[src/rtl/prog_clock_counter.sv]
// Programmable LED clock counter: prescaled tick, configurable modulus, up/down,
// wrap/saturate/one-shot modes, synchronous load, terminal-count pulse and sticky overflow.
module prog_clock_counter #(
    parameter int unsigned WIDTH     = 4,
    parameter int unsigned MAX_COUNT = (2 ** WIDTH) - 1,
    parameter int unsigned PRESCALE  = 1
) (
    input  logic             clk,
    input  logic             rst,
    input  logic             en,
    input  logic             dir,
    input  logic [1:0]       mode,
    input  logic             load,
    input  logic [WIDTH-1:0] load_val,
    input  logic             clr_ovf,
    output logic [WIDTH-1:0] out,
    output logic             tick,
    output logic             tc,
    output logic             ovf,
    output logic             running
);

    localparam int unsigned      PW      = (PRESCALE > 1) ? $clog2(PRESCALE) : 1;
    localparam logic [WIDTH-1:0] MAX_C   = WIDTH'(MAX_COUNT);
    localparam logic [PW-1:0]    PS_LAST = PW'(PRESCALE - 1);

    localparam logic [1:0] MODE_SAT  = 2'b01;
    localparam logic [1:0] MODE_ONCE = 2'b10;

    typedef enum logic {
        RUN  = 1'b0,
        HALT = 1'b1
    } state_t;

    state_t           state;
    logic [PW-1:0]    presc;

    logic             step_c;
    logic             at_bound_c;
    logic             halt_c;
    logic [WIDTH-1:0] bound_c;
    logic [WIDTH-1:0] next_out_c;
    logic [WIDTH-1:0] load_clamp_c;

    // Next count for a step, evaluated with the dir/mode present at the step.
    always_comb begin
        step_c       = en && (presc == PS_LAST);
        bound_c      = dir ? '0 : MAX_C;
        at_bound_c   = (out == bound_c);
        next_out_c   = out;
        halt_c       = 1'b0;
        load_clamp_c = (load_val > MAX_C) ? MAX_C : load_val;
        if (at_bound_c) begin
            case (mode)
                MODE_SAT:  next_out_c = out;
                MODE_ONCE: halt_c     = 1'b1;
                default:   next_out_c = dir ? MAX_C : '0;
            endcase
        end else begin
            next_out_c = dir ? (out - WIDTH'(1)) : (out + WIDTH'(1));
        end
    end

    // Prescaler, counter, RUN/HALT state and flags; priority rst > load > step.
    always_ff @(posedge clk) begin
        if (rst) begin
            out     <= '0;
            presc   <= '0;
            tick    <= 1'b0;
            tc      <= 1'b0;
            ovf     <= 1'b0;
            state   <= RUN;
            running <= 1'b1;
        end else begin
            // tick reflects prescaler rollover even in HALT or on a load cycle
            tick <= step_c;
            if (en) begin
                presc <= (presc == PS_LAST) ? '0 : (presc + PW'(1));
            end
            if (load) begin
                out     <= load_clamp_c;
                presc   <= '0;
                state   <= RUN;
                running <= 1'b1;
                tc      <= 1'b0;
                if (clr_ovf) begin
                    ovf <= 1'b0;
                end
            end else begin
                tc <= 1'b0;
                if (step_c && (state == RUN)) begin
                    out <= next_out_c;
                    if (at_bound_c) begin
                        tc <= 1'b1;
                    end
                    if (halt_c) begin
                        state   <= HALT;
                        running <= 1'b0;
                    end
                end
                if (step_c && (state == RUN) && at_bound_c) begin
                    ovf <= 1'b1;
                end else if (clr_ovf) begin
                    ovf <= 1'b0;
                end
            end
        end
    end

endmodule
[config.mk]
export PLATFORM = asap7
export DESIGN_NAME = prog_clock_counter
export DESIGN_NICKNAME = d
export VERILOG_FILES = /design/src/rtl/prog_clock_counter.sv
export SDC_FILE = /design/constraint.sdc
export NUM_CORES = 1
export LEC_CHECK = 0
export ABC_AREA = 1
export BUFFER_PORTS_ARGS = -buffer_cell BUFx2_ASAP7_75t_R
export CORE_AREA = 1 1 6.2 6.4
export CORNER = BC
export CTS_BUF_LIST = BUFx4_ASAP7_75t_R BUFx8_ASAP7_75t_R
export DETAILED_ROUTE_END_ITERATION = 8
export DIE_AREA = 0 0 7.2 7.4
export SYNTH_ARGS = -nofsm -noshare
export SYNTH_HDL_FRONTEND = slang
export SYNTH_SLANG_ARGS = --single-unit
export TNS_END_PERCENT = 50
[constraint.sdc]
# times in ps, capacitances in fF
create_clock -name clk -period 190 [get_ports clk]
set_clock_uncertainty 15 [all_clocks]
set_input_delay 38 -clock clk [delete_from_list [all_inputs] [get_ports clk]]
set_output_delay 38 -clock clk [all_outputs]
set_load 5 [all_outputs]
After elaboration in Yosys (flattened, before gate mapping) --
Cells that the tools add are included.
Cells by class: reduce and logical (&&, ||, !) cells 9, eq/ne operators 4, bitwise operators 3, add/subtract/negate cells 3, multiplexer cells 14
Operators with widths (count):
- 2-to-1 mux 4 bit | 7
- 2-to-1 mux 1 bit | 7
- adder 4 x 1 -> 4 bit, second input constant | 1
- == test 4 bit | 1
- AND reduction 2 bit | 2
- OR reduction 2 bit | 2
- subtractor 4 x 1 -> 4 bit, second input constant | 1
- logical AND 1 bit | 3
- inequality test 3 bit, second input constant | 1
- inverter 1 bit | 3
- OR reduction 3 bit | 1
- == test 2 x 1 -> 1 bit, second input constant | 1
- == test 2 bit, second input constant | 1
- nonzero test 2 bit | 1
- adder 1 bit, second input constant | 1
Storage, ports and cells: flip-flop bits (word level) 10, logic and storage cells 40, output and inout port bits 8

Longest topological paths before layout --
Gate-level depths: netlist of run 1.
depth in word-level cells 6, gate-level depth with buffers 9, gate-level depth less buffers 8

Least setup slack after synthesis of run 1 --
No wires, ideal clock.
path type register to register, from reg out[0], to reg out[0], library setup time 15.3 ps, path slack -1.3 ps, stages on the path, launching flop included 9, buffers on the path 0, data required time 159.7 ps, arrival time 161.0 ps, path through DFFHQNx1 > INVx2 > OAI21x1 > NAND2x2 > NOR2x2 > AOI21x1 > NAND2x2 > NOR2x1 > NOR2x2
Between the ends: longest elaborated chain between the ends 5, elaborated cells on any way between the ends 9, classes of those cells 2 x add/sub; 2 x eq/ne; 4 x mux; 1 x reduce/logical
Ends and longest elaborated chain:
- from (decl) | RTL line 16 | output logic [WIDTH-1:0] out,
- from (signal assigned) | RTL line 81 | out <= load_clamp_c;
- from (signal assigned) | RTL line 92 | out <= next_out_c;
- adder 4 x 1 -> 4 bit / subtractor 4 x 1 -> 4 bit (equally long branches) | RTL line 60 | next_out_c = dir ? (out - WIDTH'(1)) : (out + WIDTH'(1));
- 2-to-1 mux 4 bit | RTL line 60
- 2-to-1 mux 4 bit | RTL line 53 | if (at_bound_c) begin
- 2-to-1 mux 4 bit | RTL line 91 | if (step_c && (state == RUN)) begin
- 2-to-1 mux 4 bit | RTL line 80 | if (load) begin
Parallel ways exist; a longest one is shown, timed or not. The select of a mux whose other input is x is not followed. A chain may end at the register's enable or synchronous reset.

Final worst setup path of run 1 --
from reg out[1], to out out[1]
No word-level cell between the ends.

==> impl_metrics.ini, run 1 <==
[run_status]
outcome = completed

[clock_network]
clock_path_buffers = 2
cts.htree.levels = 1
cts_buffers = 3
clk_pin_slew_ps = 10
worstSkewPairLatency_ps = 35
cts-root-buf = BUFx4
tritoncts = done
clock-sinks = 9

[global_route]
grt_max_degree = 7
grtUsageTotal_pct = 4.520
grt_pass1_vias = 686
gr-total-overflow = 0
grt_pass1_wl_um = 281

[route]
drt_first_pass_iters = 2
wl_um = 166
drc = 0
ant_nets = 0
post_drt_wl_per_cell_um = 1.145
viasPerCell = 4.683
vias = 679
dr_wl_m3_um = 77
wl_m4_um = 16
drt_iter0_drc = 6
wl_m2_um = 58

[yosys]
synth.area.top_cells = DFFHQNx1 (28%), OAI21x1 (9.8%), NOR2x1 (7.3%)
yosysSeqAreaShare_pct = 27.52
syn_nets = 91
synth-xor-area-share_pct = 10.09
synthAdderAreaFrac_pct = 2.141
synth_cells = 78
ys_warn_count = 1
synth_compound_area_share_pct = 20.64
synth_top_area_share_pct = 27.52
synth_common_cells = INVx1 (14), DFFHQNx1 (9), NOR2x1 (8), OAI21x1 (8)
synth_comb_area_leader = simple AND/OR/NAND/NOR gates
yosysTopAreaCell = DFFHQNx1
synth_most_common_cell = INVx1
avgSynthCellArea_um2 = 0.1222
synth_cell_types = 20
yosys.area_share.simple_pct = 29.66
syn_area_um2 = 9.535
synthFlopType = DFFHQNx1
ys_ff_latch = 9
async_flop_share_pct = 0

[final_layout]
fin_nets = 121
final_cells = 145
syn_to_final_growth_pct = 36.09
antenna_cells = 0
fin_util_pct = 49.31
fill_cells = 155
seqCellArea_um2 = 2.654
multi_input_area_um2 = 5.963
drive_gt1_share_pct = 50.47

[pwr]
seq_power_share_pct = 32.9
internal_power_mw = 0.1681
ir_drop_mv = 7.248
comb_power_share_pct = 36.7
power_per_cell_area_mw_per_mm2 = 19120
p_leak_nw = 7.804
p_clk_share_pct = 30.4
swShare_pct = 32.25
p_sw_mw = 0.08001
total_power_mw = 0.2481

[sta]
relSlewSlack_pct = 84.41
setup_violations = 0
slew_viol_final = 0
setup_tns_ps = 0
period_share_pct = 97.99
period_needed_ps = 186.2
fmax_ghz = 5.371
tightestPinTransition_ps = 49.90
grt_setup_unrepaired = no
hold_viol_final = 0

[place]
gp_congestion = 0.4723
io_buffer_count = 19
dp_hpwl_um = 150.2
dp_cells = 139

[setup_path]
critPathBufInv = 3
arrival_ps = 133
start_kind = register
slowest_stage = DFFHQNx2
worstPathRequired_ps = 137
cp_max_fo = 4
critPathCaptureType = primary output
criticalPathCategory = register to primary output
slowest_delay_ps = 52
crit_family = flip-flops
crit_chain = INVx2 > BUFx3 > BUFx2

[flow_run]
max-cap-violations = 0

[floorplanning]
dieWidth_um = 7.200
die_y_um = 7.400
rows = 19
initial_core_util_pct = 36.23
coreArea_um2 = 26.32
io_pins = 20
die-area_um2 = 53.28

[worst_hold_path]
hp-class = input pin to register
## power by group through the flow
stage                     registers (mW)  clock network (mW)  logic (mW)
after global placement            0.0847                   0      0.0872
after CTS                         0.0813              0.0766      0.0918
final                             0.0816              0.0754      0.0911
after global routing              0.0818              0.0793      0.0951
after floorplan                   0.0842                   0      0.0682
after detailed placement          0.0847                   0      0.0875
## cell usage in the layout, fill, tap and decap left out, types with 2 or more instances in the layout
| cell type | instances |
|---|---|
| NAND2x1 | 3 |
| DFFHQNx1 | 7 |
| BUFx2 | 20 |
| AND2x2 | 3 |
| XOR2x2 | 3 |
| INVx2 | 2 |
| INVx1 | 14 |
| BUFx4 | 4 |
| NOR2x1 | 8 |
| AO21x1 | 3 |
| NOR2x2 | 4 |
| AND3x1 | 3 |
| BUFx3 | 5 |
| DFFHQNx2 | 2 |
| XNOR2x2 | 3 |
| NAND2x2 | 3 |
| OA21x2 | 3 |
| AOI21x1 | 4 |
| OAI21x1 | 8 |
## cell type report
class	count	share of cell area, %
Multi-Input combinational cell	51	45.96
Clock buffer	4	3.146
Sequential cell	9	20.45
Inverter	17	6.180
Tap cell	38	8.539
Timing Repair Buffer	26	15.73
## metrics by stage
stage               cell area, um2  worst slack, ps  hold slack (ps)
floorplan                    9.550            2.298            17.73
global placement             12.33            2.484            20.06
detailed placement           12.33           0.7524            20.27
CTS                          12.96            1.382           0.8883
global route                 12.98           0.8119           0.5834
finish                       12.98            3.818            1.150
## cells by family (layout without fill, tap and decap cells)
family	after synthesis	count (layout)
and+or+nand+nor	26	26
AOI/OAI and AO/OA	18	18
buffers and inverters	18	47
DFF	9	9
xor gates and xnor gates	6	6
adders and majority gates	1	1
## path summary, 6_finish.rpt
path         startpoint      end  slack (ps)  depth (start not counted)
min                  en     tick           1                          2
max              out[1]   out[1]           4                          3
min reg2reg     running  running          20                          1
max reg2reg      out[0]    state          12                          7
## metal layers
| layer | vias up | share of wire, % | GRT usage [%] |
|---|---|---|---|
| M1 | 294 | - | - |
| M2 | 333 | 35 | 8.471 |
| M3 | 34 | 46 | 8.500 |
| M4 | 18 | 9.6 | 2.554 |
| M5 | 0 | 7.8 | 2.934 |
| M6 | 0 | 0 | 0 |
| M7 | - | 0 | 0 |
## state kept, by name, summed over array words and instances (netlist names)
signal   flops
out          4
ovf          1
running      1
state        1
tc           1
tick         1
## timing repair
item | 4_1_cts | 5_1_grt
resized for setup | 0 | 1
hold endpoints to repair | 1 | 0
setup buffers | 1 | 0
endpoints found under the setup margin | 1 | 1
hold buffers | 1 | 0
pin swaps | 0 | 0
Power figures use the tool's default switching activity.
==> inputs of run 2 (changes only) <==
--- a/config.mk
+++ b/config.mk
@@ -12,6 +12,7 @@
 export CTS_BUF_LIST = BUFx4_ASAP7_75t_R BUFx8_ASAP7_75t_R
 export DETAILED_ROUTE_END_ITERATION = 8
 export DIE_AREA = 0 0 7.2 7.4
+export SETUP_SLACK_MARGIN = 30.0
 export SYNTH_ARGS = -nofsm -noshare
 export SYNTH_HDL_FRONTEND = slang
 export SYNTH_SLANG_ARGS = --single-unit
==> run 2 against run 1 <==
Maximum frequency grew 6.3%. Die area unchanged. Wire length increased by 5.4%. Non-clock buffer count is 5 higher. Critical endpoint is now out[1]. Largest power group unchanged.
==> impl_metrics.ini, run 2 (synthesis gave the netlist of run 1 again) <==
[run_status]
outcome = completed

[final_layout]
layout_common_cells = BUFx2 (18), INVx1 (12), BUFx3 (10)
fin_nets = 126
largest_register_ffs = 4
syn_to_final_growth_pct = 42.97
antenna_cells = 0
drive_gt1_share_pct = 54.46
mostFrequentLayoutCell = BUFx2
final_cells = 150
largest-register = out

[setup_path]
arrival_ps = 189
cp_max_fo = 5
start_kind = register
worstPathRequired_ps = 204
critPathCaptureType = register
criticalPathCategory = register to register

[route]
wl_um = 175
ant_nets = 0
vias = 732
drt_iter0_drc = 2
post_drt_wl_per_cell_um = 1.167
viasPerCell = 4.880
drc = 0
drt_first_pass_iters = 2

[global_route]
grtUsageTotal_pct = 4.603
grt_most_used_layer = M3
grt_max_degree = 7
gr-total-overflow = 0
grt_pass1_wl_um = 294
use_m3_pct = 9.063
grt_util_m4_pct = 1.676
use_m2_pct = 8.883
grt_pass1_vias = 733

[flow_run]
max-cap-violations = 0

[floorplanning]
rows = 19
die-area_um2 = 53.28
dieWidth_um = 7.200
die_y_um = 7.400
coreArea_um2 = 26.32
initial_core_util_pct = 36.23
io_pins = 20

[clock_network]
clk_pin_slew_ps = 11
cts_buffers = 3
cts.htree.levels = 1
tritoncts = done
clock_path_buffers = 2
cts-root-buf = BUFx4
clock-sinks = 9
worstSkewPairLatency_ps = 35

[sta]
fmax_ghz = 5.711
period_needed_ps = 175.1
relSlewSlack_pct = 84.68
period_share_pct = 92.16
setup_tns_ps = 0
grt_setup_unrepaired = yes
slew_viol_final = 0
setup_violations = 0
tightestPinTransition_ps = 49.02
hold_viol_final = 0

[place]
dp_cells = 136
gp_congestion = 0.4573
dp_hpwl_um = 146.1
io_buffer_count = 19

[pwr]
power_per_cell_area_mw_per_mm2 = 18980
p_leak_nw = 8.389
ir_drop_mv = 6.591

[worst_hold_path]
hp-class = input pin to register
-- run 2: cell types whose count changed in the layout (fill, tap and decap cells not counted) --
cell,change
BUFx3,+5
INVx3,+3
BUFx2,-2
BUFx6f,+2
INVx1,-2
INVx2,-1
-- run 2: critical path, stage by stage, from the launching register on --
cell and delay [ps]:
DFFHQNx2 55, OAI21x1 25, NAND2x2 12, NOR2x2 11, AOI21x1 12, NAND2x2 13, NOR2x1 15, NOR2x2 9
-- run 2: final cells by class --
cell class                      instances  area [um2]
Fill cell                             141       12.68
Timing Repair Buffer                   31       2.624
Multi-Input combinational cell         51       5.963
Clock buffer                            4      0.4082
Sequential cell                         9       2.654
Inverter                               17      0.8748
Tap cell                               38       1.108
-- run 2: per-stage QoR --
| stage | total power, mW | worst slack [ps] | cell area, um2 | hold slack (ps) | utilization (%) |
|---|---|---|---|---|---|
| floorplan | 0.1533 | 9.842 | 9.594 | 17.73 | - |
| global placement | 0.1693 | -0.08386 | 12.12 | 20.11 | 46.04 |
| finish | 0.2587 | 14.90 | 13.63 | 5.568 | 51.80 |
| CTS | 0.2545 | 14.40 | 13.22 | 0.1913 | 50.25 |
| detailed placement | 0.1693 | -2.070 | 12.12 | 20.80 | 46.04 |
| global route | 0.2671 | 9.709 | 13.63 | 4.569 | 51.80 |
-- run 2: path summary, 6_finish.rpt --
| kind | start | endpoint | slack, ps | cells past startpoint |
|---|---|---|---|---|
| worst max-delay path | out[0] | out[1] | 15 | 7 |
| worst min-delay path | clr_ovf | ovf | 6 | 3 |
| worst min register to register | running | running | 20 | 1 |
| worst max register to register | out[0] | out[1] | 15 | 7 |
-- run 2: power by group --
| part | internal, mW | switching [mW] | leakage (nW) |
|---|---|---|---|
| sequential | 0.0770 | 0.00605 | 1.49 |
| combinational | 0.0480 | 0.0508 | 6.59 |
| clock | 0.0499 | 0.0270 | 0.304 |
-- run 2: per-layer routing --
metal / wire length, um / up-vias
M3: 85 / 34
M5: 14 / 0
M7: 0 / -
M1: - / 304
M6: 0 / 0
M2: 64 / 378
M4: 11 / 16
-- run 2: what timing repair did --
item	CTS	global route
setup buffers	5	3
endpoints found under the hold margin	1	1
hold buffers	1	1
pin swaps	2	7
resized for setup	9	3
endpoints found under the setup margin	9	11
